### config.mk
export PLATFORM = asap7
export DESIGN_NAME = router_switch_allocator_flat
export DESIGN_NICKNAME = d
export VERILOG_FILES = /design/src/rtl/router_switch_allocator_if.sv /design/src/rtl/router_switch_allocator.sv /design/src/flat_wrapper.sv
export SDC_FILE = /design/constraint.sdc
export NUM_CORES = 1
export LEC_CHECK = 0
export ABC_AREA = 1
export BUFFER_PORTS_ARGS = -buffer_cell BUFx2_ASAP7_75t_R
export CAP_MARGIN = 40
export CORE_UTILIZATION = 41
export CORNER = BC
export DETAILED_ROUTE_END_ITERATION = 8
export PLACE_DENSITY = 0.61
export SLEW_MARGIN = 20
export SYNTH_ARGS = -nofsm -noshare
export SYNTH_HDL_FRONTEND = slang
export SYNTH_SLANG_ARGS = --single-unit
export TNS_END_PERCENT = 30
### constraint.sdc
# times in ps, capacitances in fF
create_clock -name clk -period 380 [get_ports clk]
set_input_delay 19 -clock clk [delete_from_list [all_inputs] [get_ports clk]]
set_output_delay 19 -clock clk [all_outputs]
set_load 0.5 [all_outputs]
### src/rtl/router_switch_allocator_if.sv
// Request/grant bundle between the router input ports, the switch allocator and the crossbar.
// The slave modport is the allocator's view; the master modport drives requests.
interface router_switch_allocator_if #(
    parameter int unsigned NPORT = 5,
    parameter int unsigned SELW  = 3
);
    logic [NPORT-1:0]       req_valid;
    logic [NPORT*NPORT-1:0] req_dir;
    logic [NPORT-1:0]       req_tail;
    logic [NPORT-1:0]       out_ready;
    logic [NPORT-1:0]       grant;
    logic [NPORT-1:0]       out_valid;
    logic [NPORT*SELW-1:0]  out_sel;
    logic [NPORT-1:0]       dir_err;

    modport master (
        output req_valid, req_dir, req_tail, out_ready,
        input  grant, out_valid, out_sel, dir_err
    );

    modport slave (
        input  req_valid, req_dir, req_tail, out_ready,
        output grant, out_valid, out_sel, dir_err
    );
endinterface

### src/rtl/router_switch_allocator.sv
// Per-output round-robin switch allocator with wormhole locking from head flit to tail flit.
// Grants and crossbar selects are combinational; lock, owner and pointer state is registered.
module router_switch_allocator #(
    parameter int unsigned NPORT = 5,
    parameter int unsigned SELW  = 3
) (
    input logic                     clk,
    input logic                     rst_n,
    router_switch_allocator_if.slave sw
);
    typedef enum logic [0:0] {StFree, StLocked} state_e;

    state_e           state_q  [NPORT];
    logic [SELW-1:0]  owner_q  [NPORT];
    logic [SELW-1:0]  rr_ptr_q [NPORT];
    logic [NPORT-1:0] dir_err_q;

    logic [NPORT-1:0]      legal;
    logic [NPORT-1:0]      cand    [NPORT];
    logic [NPORT-1:0]      xfer;
    logic [SELW-1:0]       win     [NPORT];
    logic [SELW-1:0]       win_nxt [NPORT];
    logic [NPORT-1:0]      grant_c;
    logic [NPORT-1:0]      valid_c;
    logic [NPORT*SELW-1:0] sel_c;
    logic                  found;
    logic [SELW:0]         idx;
    logic [SELW:0]         nxt;

    always_comb begin
        legal = '0;
        for (int i = 0; i < NPORT; i++) begin
            legal[i] = sw.req_valid[i] && $onehot(sw.req_dir[i*NPORT +: NPORT]);
        end
    end

    // cand[o][i]: input i holds a legal request for output o.
    always_comb begin
        for (int o = 0; o < NPORT; o++) begin
            cand[o] = '0;
            for (int i = 0; i < NPORT; i++) begin
                cand[o][i] = legal[i] & sw.req_dir[i*NPORT + o];
            end
        end
    end

    always_comb begin
        grant_c = '0;
        valid_c = '0;
        sel_c   = '0;
        xfer    = '0;
        found   = 1'b0;
        idx     = '0;
        nxt     = '0;
        for (int o = 0; o < NPORT; o++) begin
            found  = 1'b0;
            win[o] = '0;
            if (state_q[o] == StLocked) begin
                win[o] = owner_q[o];
                found  = cand[o][owner_q[o]];
            end else begin
                for (int k = 0; k < NPORT; k++) begin
                    idx = {1'b0, rr_ptr_q[o]} + (SELW+1)'(k);
                    if (idx >= (SELW+1)'(NPORT)) idx = idx - (SELW+1)'(NPORT);
                    if (!found && cand[o][idx[SELW-1:0]]) begin
                        found  = 1'b1;
                        win[o] = idx[SELW-1:0];
                    end
                end
            end
            xfer[o] = found && sw.out_ready[o] && rst_n;
            nxt = {1'b0, win[o]} + (SELW+1)'(1);
            if (nxt >= (SELW+1)'(NPORT)) nxt = '0;
            win_nxt[o] = nxt[SELW-1:0];
            if (xfer[o]) begin
                grant_c[win[o]]          = 1'b1;
                valid_c[o]               = 1'b1;
                sel_c[o*SELW +: SELW]    = win[o];
            end
        end
    end

    always_ff @(posedge clk or negedge rst_n) begin
        if (!rst_n) begin
            dir_err_q <= '0;
            for (int o = 0; o < NPORT; o++) begin
                state_q[o]  <= StFree;
                owner_q[o]  <= '0;
                rr_ptr_q[o] <= '0;
            end
        end else begin
            dir_err_q <= sw.req_valid & ~legal;
            for (int o = 0; o < NPORT; o++) begin
                // Pointer moves only when a packet completes, so fairness is per packet.
                if (xfer[o]) begin
                    case (state_q[o])
                        StFree: begin
                            if (sw.req_tail[win[o]]) begin
                                rr_ptr_q[o] <= win_nxt[o];
                            end else begin
                                state_q[o] <= StLocked;
                                owner_q[o] <= win[o];
                            end
                        end
                        StLocked: begin
                            if (sw.req_tail[win[o]]) begin
                                state_q[o]  <= StFree;
                                rr_ptr_q[o] <= win_nxt[o];
                            end
                        end
                        default: state_q[o] <= StFree;
                    endcase
                end
            end
        end
    end

    assign sw.grant     = grant_c;
    assign sw.out_valid = valid_c;
    assign sw.out_sel   = sel_c;
    assign sw.dir_err   = dir_err_q;
endmodule

### src/flat_wrapper.sv
// flat-port wrapper written by rule: the top's interface ports become plain ports
module router_switch_allocator_flat 
#(
    parameter int unsigned NPORT = 5,
    parameter int unsigned SELW  = 3
)
  (clk, rst_n, sw_req_valid, sw_req_dir, sw_req_tail, sw_out_ready, sw_grant, sw_out_valid, sw_out_sel, sw_dir_err);
  router_switch_allocator_if #(.NPORT(NPORT), .SELW(SELW)) sw_i ();
  input logic clk;
  input logic rst_n;
  input wire logic [$bits(sw_i.req_valid)-1:0] sw_req_valid;
  input wire logic [$bits(sw_i.req_dir)-1:0] sw_req_dir;
  input wire logic [$bits(sw_i.req_tail)-1:0] sw_req_tail;
  input wire logic [$bits(sw_i.out_ready)-1:0] sw_out_ready;
  output wire logic [$bits(sw_i.grant)-1:0] sw_grant;
  output wire logic [$bits(sw_i.out_valid)-1:0] sw_out_valid;
  output wire logic [$bits(sw_i.out_sel)-1:0] sw_out_sel;
  output wire logic [$bits(sw_i.dir_err)-1:0] sw_dir_err;
  assign sw_i.req_valid = sw_req_valid;
  assign sw_i.req_dir = sw_req_dir;
  assign sw_i.req_tail = sw_req_tail;
  assign sw_i.out_ready = sw_out_ready;
  assign sw_grant = sw_i.grant;
  assign sw_out_valid = sw_i.out_valid;
  assign sw_out_sel = sw_i.out_sel;
  assign sw_dir_err = sw_i.dir_err;
  router_switch_allocator #(.NPORT(NPORT), .SELW(SELW)) u_core (.clk(clk), .rst_n(rst_n), .sw(sw_i));
endmodule
==> Word level (Yosys, flattened, before mapping) <==
Index checks and enable logic that the tools add are counted.
{ "word_totals": {"word_cells": 512, "out_inout_bits": 30, "register_bits": 40} }
{ "op_classes": {"n_bitwise": 41, "n_addsub": 70, "magnitude_cmp": 70, "eq_ne": 5, "n_mux": 240, "n_reduce_logical": 70} }
{ "op_table": {"columns": ["op", "count"], "rows": [
  ["$mux 3", 95],
  ["$lt 3x4->1 const B", 35],
  ["$bmux 1 s3", 35],
  ["$ge 4x3->1 const B", 25],
  ["$mux 1", 100],
  ["$sub 3x3->3 const B", 25],
  ["$add 3x1->4 const B", 10],
  ["$add 3x2->4 const B", 10],
  ["$logic_and 1x1->1", 40],
  ["$and 1x1->1", 25],
  ["$mux 5", 5],
  ["$add 1x1->2", 10],
  ["$add 3x3->4 const B", 5],
  ["$logic_not 1->1", 20],
  ["$or 5x5->5", 4],
  ["$add 3x1->3", 5],
  ["$add 3x3->3", 5],
  ["$demux 1 s3", 5],
  ["$eq 3x1->1 const B", 5],
  ["$ge 3x1->1 const B", 5],
  ["$ge 3x3->1 const B", 5],
  ["$reduce_and 3->1", 5],
  ["$not 1->1", 10],
  ["$reduce_and 2->1", 5],
  ["other kinds (2)", 2]
]} }

==> Depth between registers and ports, before layout <==
Gate-level depths: netlist of the first run.
{ "depth": {"depth_word": 39, "ltp_mapped": 23, "ltp_nobuf": 22} }

==> Least setup slack after synthesis of the first run <==
OpenSTA, ideal clock, no wires.
{ "synth_timing": {"kind": "flip-flop to flip-flop", "startpoint": "reg u_core.rr_ptr_q[0] (netlist bit)", "endpoint": "reg u_core.rr_ptr_q[0] (netlist bit)", "slack_ps": -4.9, "t_required_ps": 365.0, "setup_time_ps": 15.0, "stages_incl_launch_ff": 22, "synth_period_minus_slack_ps": 384.9, "t_arrival_ps": 369.9, "cell_sequence": "DFFASRHQNx1 > INVx2 > NOR2x1 > NOR2x2 > NOR2x2 > INVx2 > NAND2x1 > NAND3x1 > OAI21x1 > AOI21x1 > INVx3 > NOR2x2 > NAND2x1 > NOR2x1 > NAND3x1 > AOI21x1 > NOR2x1 > NOR2x1 > OAI21x1 > AOI21x1 > NAND2x1 > NAND2x1"} }
{ "synth_via": {"elab_chain_len": 27, "elab_cells_between_ends": 67, "classes_between": "add/sub: 10; order compare: 6; mux: 40; reduce/logical: 11"} }
{ "synth_lines": {"columns": ["item", "line", "rtl"], "rows": [
  ["from (decl)", "router_switch_allocator.sv:15", "logic [SELW-1:0] rr_ptr_q [NPORT];"],
  ["from (signal, indexed assignment)", "router_switch_allocator.sv:99", "rr_ptr_q[o] <= win_nxt[o];"],
  ["from (signal, indexed assignment)", "router_switch_allocator.sv:108", "rr_ptr_q[o] <= win_nxt[o];"],
  ["branches (longest 27 deep; another with $add 3x1->4)", null, null]
]} }
Parallel ways; which one is timed is not known. The select of a mux whose other input is x is not followed.
A chain may end at the register's enable or synchronous reset.

==> Worst setup path in the final report of the first run <==
{ "layout_timing": {"startpoint": "reg u_core.rr_ptr_q[6] (netlist bit)", "endpoint": "out sw_grant[0]"} }
{ "layout_via": {"elab_chain_len": 33, "elab_cells_between_ends": 71, "classes_between": "add/sub: 9; order compare: 7; mux: 41; bitwise: 3; reduce/logical: 11"} }
{ "layout_lines": {"columns": ["item", "line", "rtl"], "rows": [
  ["branches (longest 28 deep; another with $add 3x1->4)", null, null],
  ["$mux 5 *", "router_switch_allocator.sv:75", "if (xfer[o]) begin"],
  ["$or 5x5->5 (no line)", null, null],
  ["$mux 5 *", "router_switch_allocator.sv:75", null],
  ["$or 5x5->5 (no line)", null, null],
  ["$mux 5 *", "router_switch_allocator.sv:75", null],
  ["to (decl)", "flat_wrapper.sv:15", "output wire logic [$bits(sw_i.grant)-1:0] sw_grant;"]
]} }
Mark *: on every way between the ends. The select of a mux whose other input is x is not followed.

==> flow_summary.yaml, run 1 <==
outcome:
  run_status: "finished, violations left"
  violations: "setup timing"
synth:
  synth_seq_area_share_pct: 11.5
  post_synth_main_area_contributors: "NOR2x1_ASAP7_75t_R (13%), NAND2x1_ASAP7_75t_R (13%), DFFASRHQNx1_ASAP7_75t_R (12%)"
  syn_inst: 1260
  synth-async-reset-ratio_pct: 100
  netlist-cell-type-count: 42
  synthesis.area_per_instance_um2: 0.104
  yosys_most_used_dff: "DFFASRHQNx1_ASAP7_75t_R"
  synth_top_area_cell: "NOR2x1_ASAP7_75t_R"
  ys_seq_elements: 40
  yosys_warnings: 1
  mappedNetlistArea_um2: 131
  area_fraction_of_the_dominant_cell_type_after_synthesis_pct: 13.0
route:
  drtPass1Iterations: 4
  route.detailed.vias_per_inst: 6.65
  routed_wire_length_per_instance_um: 1.99
  initialDrtViolationCount: 155
  postRouteWirelength_um: 3520
  wl_m2_um: 1330
  antenna_left: 0
  drc: 0
  wl_m3_um: 1850
  m4_wirelength_um: 283
  routed-via-count: 11800
layout:
  layout.cells.most_common: "BUFx3_ASAP7_75t_R"
  syn2layout_area_growth_pct: 29.3
  layout-drive-gt1-share_pct: 35.5
  post-route-cell-area_um2: 170
  layout.nets: 1676
  num_antenna_cells: 0
  mostFrequentLayoutCells: "BUFx3_ASAP7_75t_R (240), NOR2x1_ASAP7_75t_R (182), NAND2x1_ASAP7_75t_R (182), INVx1_ASAP7_75t_R (181), OAI21x1_ASAP7_75t_R (116)"
setup_path:
  critical_path.n_buffers_inverters: 6
  dominant_delay_contributor_by_cell_family_on_the_critical_path: "simple AND/OR/NAND/NOR gates"
  path_class: "reg2out"
  worst_path_max_delay_cell: "DFFASRHQNx1_ASAP7_75t_R"
  timing.critical_path.required_ps: 361
  worst_setup_path_end_kind: "output pin"
  number_of_cells_traversed_by_the_worst_register_to_register_path: 23
  timing.critical_path.slowest_cell_delay_ps: 59
  crit_chain: "NOR2x1 > NOR2x2 > INVx3 > NAND2x2 > BUFx6f > OAI21x1 > NAND2x1 > AOI21x1 > NOR2x2 > BUFx6f > BUFx6f > AOI21x1 > OAI21x1 > NOR2x1 > NAND2x1 > OAI21x1 > BUFx3 > AND3x1 > OR4x1 > BUFx3"
  worstPathArrival_ps: 393
  crit-reg2reg-launch: "u_core.rr_ptr_q[6]"
  r2r_slack_ps: -10
  nature_of_the_critical_path_startpoint: "register"
  rr_endpoint: "u_core.rr_ptr_q[7]"
  crit_fanout: 6
global_routing:
  globalRoute.totalOverflow: 0
  grt_start_max_net_pins: 17
  grt_first_pass_wirelength_um: 5460
  number_of_global_route_vias_before_repair: 10800
  grt_usage_pct: 10.9
floorplanning:
  fp.dieArea_um2: 396
  core_box_area_um2: 319
  die_h_um: 19.9
  num_io_pins: 72
  floorplan.rows: 66
  die_width_um: 19.9
  initial_core_util_pct: 41.3
clocking:
  h-tree-depth: 2
  ctsRootBufferMaster: "BUFx4_ASAP7_75t_R"
  cts.clk_slew.worst_paths_ps: 22
  cts_tree: "done"
  clk-insertion-delay-late_ps: 46
  clk_path_buf_depth: 2
  tritoncts_sink_count: 40
  inserted_clock_buffers: 5
hold_path:
  worst_hold_path.endpoint: "u_core.sw.dir_err[2]"
  timing.hold.worst.class: "in2reg"
  min_delay_path_depth: 4
  timing.hold.worst.start: "sw_req_valid[2]"
job:
  cap_violations: 0
timing:
  finalWorstSetupSlack_ps: -31.9
  slew_of_the_pin_with_the_lowest_slew_margin_ps: 74.8
  rsz0062_at_grt: "yes"
  final.setup_skew_ps: 4.40
  slew_headroom_pct: 76.6
  setup-violations-final: 30
  final-max-slew-violation-count: 0
  finalHoldViolations: 0
  timing.final.crit_share_pct: 108
  setup-tns-final_ps: -261
  fmaxAchievable_ghz: 2.43
  min_period_ps: 412
placement:
  rd_place_congestion: 0.611
  detailed_place.area_um2: 155
  port_buffers: 71
  place_ws_ps: -7.80
  dpl.hpwl_um: 2940
## metal layers
metal / vias up / share of wire [%] / global-route usage [%]
M1: 4729 / - / -
M2: 6434 / 38 / 25.1
M3: 526 / 52 / 24.1
M4: 63 / 8.0 / 1.58
M5: 0 / 1.8 / 1.63
M6: 0 / 0 / 0
M7: - / 0 / 0
## tightest hold or removal path, cell delays in order
cell	delay, ps
BUFx2_ASAP7_75t_R	10
BUFx2_ASAP7_75t_R	13
BUFx2_ASAP7_75t_R	12
AND2x2_ASAP7_75t_R	12
## registers in the layout (all words and copies together), names as in the netlist
name and flops:
u_core.rr_ptr_q 15, u_core.state_q 5, u_core.sw.dir_err 5, u_core.owner_q 15
## per-stage QoR
stage / cells / utilization [%] / hold WS [ps]
floorplan: 1299 / - / 2.10
detailed placement: 1634 / 48.5 / 27.6
global route: 1767 / 53.4 / 4.84
CTS: 1732 / 51.9 / 3.79
global placement: 1634 / 48.5 / 28.3
finish: 1767 / 53.4 / 5.81
## synthesized netlist by cell type (all sizes together) (8+ instances only)
master and n:
OA21 15, OR4 12, NAND2 209, NAND3 68
NOR2 225, INV 237, NOR3 24, DFFASRHQN 40
AO21 72, AOI21 104, OAI21 116, BUF 21
AND4 8, AND3 24, AND2 56
## final cells by class
class                   count  area, um2
repair buffers            349       31.4
tie cells                  40       1.75
well taps                 132       3.85
fillers                  1791        149
inverters                 237       11.6
multi-input cells         961        105
flip-flops and latches     40       15.2
clock inverters             1     0.0729
clock buffers               7      0.860
## worst max-delay path by stage
stage / from / to / slack, ps / depth (start not counted)
finish: u_core.rr_ptr_q[6] / sw_grant[0] / -32 / 20
global placement: u_core.rr_ptr_q[0] / sw_grant[3] / -7 / 19
floorplan: u_core.rr_ptr_q[3] / u_core.owner_q[3] / -1 / 19
detailed placement: sw_req_dir[8] / sw_grant[3] / -8 / 21
CTS: u_core.rr_ptr_q[0] / sw_grant[3] / -37 / 20
global route: u_core.rr_ptr_q[2] / sw_grant[3] / -47 / 22
## logic make-up after synthesis
kind of cell | count (synthesis) | share of synthesized area [%]
flip-flops | 40 | 11.5
XOR/XNOR | 3 | 0.377
AND/OR/NAND/NOR | 628 | 50.1
other | 1 | 0.0333
AO/OA/AOI/OAI | 329 | 28.0
buffers and inverters | 258 | 9.90
adder cells (fa/ha/maj) | 1 | 0.0998
## timing repair
| action | 4_1_cts | 5_1_grt |
|---|---|---|
| setup buffers | 80 | 35 |
| endpoints found under the setup margin | 36 | 54 |
| gates resized for setup | 49 | 33 |
| endpoints found under the hold margin | 16 | 0 |
| pin swaps | 86 | 71 |
| hold buffers | 11 | 0 |
Power of run 1 is left out: the tool's default activity adds up to more than one toggle a clock period on the data nets, which glitch-free logic cannot reach.
==> run 2: changes to the inputs <==
- ABC_AREA: 1 -> not set
- CTS_BUF_LIST: not set -> BUFx8_ASAP7_75t_R
- REMOVE_ABC_BUFFERS: not set -> 1
==> run 2 against run 1 <==
Against the previous run: the flow still finishes with violations (setup timing); die area decreased by 9.3%; register-to-register slack improved by 11 ps; sequential share of layout area increased by 2.0 points; global-route usage increased by 0.48 points; worst setup slack improved by 12 ps; synthesized cell count decreased by 14%; fmax increased by 2.9%; clock-buffer cell count decreased by 1; worst hold slack got worse by 5.0 ps; critical endpoint unchanged; highest routed layer is now M6.
==> flow_summary.yaml, run 2 <==
layout:
  num_antenna_cells: 0
  filler_cell_count: 1574
  post-route-cell-area_um2: 139
  mostFrequentLayoutCells: "BUFx3_ASAP7_75t_R (117), INVx1_ASAP7_75t_R (89), AND2x2_ASAP7_75t_R (77), AO21x1_ASAP7_75t_R (76), NAND2x1_ASAP7_75t_R (74)"
  post-route-util_pct: 49.0
  layout.area.seq_um2: 15.2
  finalNonFillerCells: 1392
  layout.cells.most_common: "BUFx3_ASAP7_75t_R"
  layout.nets: 1309
  reg.largest.list: "u_core.owner_q x15, u_core.rr_ptr_q x15"
  layout-drive-gt1-share_pct: 41.2
  syn2layout_area_growth_pct: 17.6
  area_used_by_multi_input_combinational_logic_um2: 94.5
global_routing:
  grt_first_pass_wirelength_um: 5290
  globalRoute.totalOverflow: 0
  grt.busiest_layer: "M2"
  number_of_global_route_vias_before_repair: 9905
  grt_start_max_net_pins: 23
  m4_usage_pct: 2.48
  grt.m3_usage_pct: 22.9
  grt_usage_pct: 11.4
  grt_util_m2_pct: 27.2
setup_path:
  worst_setup_path_end_kind: "output pin"
  timing.critical_path.required_ps: 361
  nature_of_the_critical_path_startpoint: "register"
  path_class: "reg2out"
  crit_fanout: 8
  worstPathArrival_ps: 381
floorplanning:
  die_h_um: 19.0
  core_box_area_um2: 283
  fp.dieArea_um2: 359
  die_width_um: 19.0
  floorplan.rows: 62
  initial_core_util_pct: 41.7
  num_io_pins: 72
timing:
  final-max-slew-violation-count: 0
  slew_of_the_pin_with_the_lowest_slew_margin_ps: 94.1
  slew_headroom_pct: 70.6
  final.setup_skew_ps: 1.99
  rsz0062_at_grt: "yes"
  timing.final.crit_share_pct: 105
  finalHoldViolations: 0
  finalWorstSetupSlack_ps: -20.1
  setup-violations-final: 5
  fmaxAchievable_ghz: 2.50
  min_period_ps: 400
route:
  postRouteWirelength_um: 3570
  initialDrtViolationCount: 322
  route.detailed.vias_per_inst: 8.44
  antenna_left: 0
  routed_wire_length_per_instance_um: 2.56
  routed-via-count: 11700
  drc: 0
  drtPass1Iterations: 4
synth:
  synth-async-reset-ratio_pct: 100
  synthesis.area_per_instance_um2: 0.109
  syn_inst: 1081
  mappedNetlistArea_um2: 118
  ys_seq_elements: 40
  area_fraction_of_the_dominant_cell_type_after_synthesis_pct: 12.9
  post_synth_main_area_contributors: "DFFASRHQNx1_ASAP7_75t_R (13%), AND2x2_ASAP7_75t_R (6.1%), AO21x1_ASAP7_75t_R (5.8%)"
  yosys_warnings: 1
  synth_top_area_cell: "DFFASRHQNx1_ASAP7_75t_R"
  synth_seq_area_share_pct: 12.9
  netlist-cell-type-count: 44
  yosys_most_used_dff: "DFFASRHQNx1_ASAP7_75t_R"
  synth_top_cells_by_count: "INVx1_ASAP7_75t_R (97), AND2x2_ASAP7_75t_R (82), AO21x1_ASAP7_75t_R (78), NAND2x1_ASAP7_75t_R (77), OR3x1_ASAP7_75t_R (70)"
  synth_most_common_cell: "INVx1_ASAP7_75t_R"
placement:
  detailed_place.area_um2: 131
  rd_place_congestion: 0.625
  placed_cells: 1333
  dpl.hpwl_um: 2830
  port_buffers: 71
outcome:
  violations: "setup timing"
  run_status: "finished, violations left"
clocking:
  tritoncts_sink_count: 40
  inserted_clock_buffers: 5
  cts_tree: "done"
  clk_path_buf_depth: 2
  clk-insertion-delay-late_ps: 39
  h-tree-depth: 2
  ctsRootBufferMaster: "BUFx8_ASAP7_75t_R"
  cts.clk_slew.worst_paths_ps: 14
power:
  power.density_cell_area_nw_per_um2: 18500
  leakagePower_nw: 97.1
  vdd.ir_drop.worst_mv: 6.60
hold_path:
  timing.hold.worst.class: "in2async"
job:
  cap_violations: 0
==> run 2: logic make-up (layout without fill, tap and decap cells) <==
family                     after synthesis  after routing  synth area share (%)
DFF                                     40             40                  12.9
other                                    1             40                0.0371
xor gates and xnor gates                17             17                  2.31
adders and majority gates                3              3                 0.334
AOI/OAI and AO/OA                      350            350                  35.7
and+or+nand+nor                        508            508                  40.9
buffers and inverters                  162            310                  7.90
==> run 2: path summary, 6_finish.rpt <==
path                            cells past startpoint                 from                    to  slack, ps
worst max-delay path                               13   u_core.rr_ptr_q[0]           sw_grant[0]        -20
max in group asynchronous                           3                rst_n     u_core.owner_q[2]        313
worst min-delay path                                2                rst_n  u_core.sw.dir_err[4]        0.8
min in group clk                                    3      sw_out_ready[2]     u_core.state_q[2]          2
worst max register to register                     15  u_core.rr_ptr_q[12]   u_core.rr_ptr_q[13]        0.8
worst min register to register                      1    u_core.owner_q[5]     u_core.owner_q[5]         46
==> run 2: cell type report <==
class,instances,area share (%)
clock buffers,6,0.757
clock inverters,2,0.0841
inverters,97,3.14
multi-input cells,878,68.2
flip-flops and latches,40,10.9
well taps,124,2.61
tie cells,40,1.26
repair buffers,205,13.0
==> run 2: what timing repair did <==
item	in CTS	in global routing
setup endpoints to repair	10	17
pin swaps	23	21
setup buffers	13	36
gates resized for setup	19	21
endpoints found under the hold margin	15	0
cloned	0	1
hold buffers	1	0
==> run 2: metrics by stage <==
step | setup WS [ps] | total power [mW] | TNS, ps | hold WS [ps]
after global placement | -1.84 | 2.23 | -3.27 | 33.0
after detailed placement | -2.14 | 2.23 | -6.34 | 33.0
after global routing | -26.8 | 2.64 | -129 | 2.19
after CTS | -23.7 | 2.42 | -98.7 | 1.55
final | -20.1 | 2.57 | -80.5 | 0.795
after floorplan | -52.9 | 1.84 | -1168 | 2.10
==> run 2: routing by layer <==
metal	share of wire, %	routed length [um]
M2	36	1290
M3	48	1730
M4	12	420
M5	3.4	120
M6	0.028	1
M7	0	0
==> run 2: power by group <==
part / switching, mW / internal (mW)
Combinational: 1.11 / 1.02
Clock: 0.0635 / 0.0731
Sequential: 0.0783 / 0.222
==> run 2: worst max-delay path: stages, from the launching register on <==
cell                     delay (ps)
DFFASRHQNx1_ASAP7_75t_R          56
BUFx6f_ASAP7_75t_R               22
INVx2_ASAP7_75t_R                11
BUFx3_ASAP7_75t_R                19
OR3x1_ASAP7_75t_R                20
OA21x2_ASAP7_75t_R               13
OR3x1_ASAP7_75t_R                29
AO22x1_ASAP7_75t_R               30
OR4x1_ASAP7_75t_R                28
AND4x1_ASAP7_75t_R               18
AO21x2_ASAP7_75t_R               25
AO33x2_ASAP7_75t_R               32
OR3x1_ASAP7_75t_R                20
BUFx3_ASAP7_75t_R                13
Note: power is estimated with default switching activity, not from simulation.
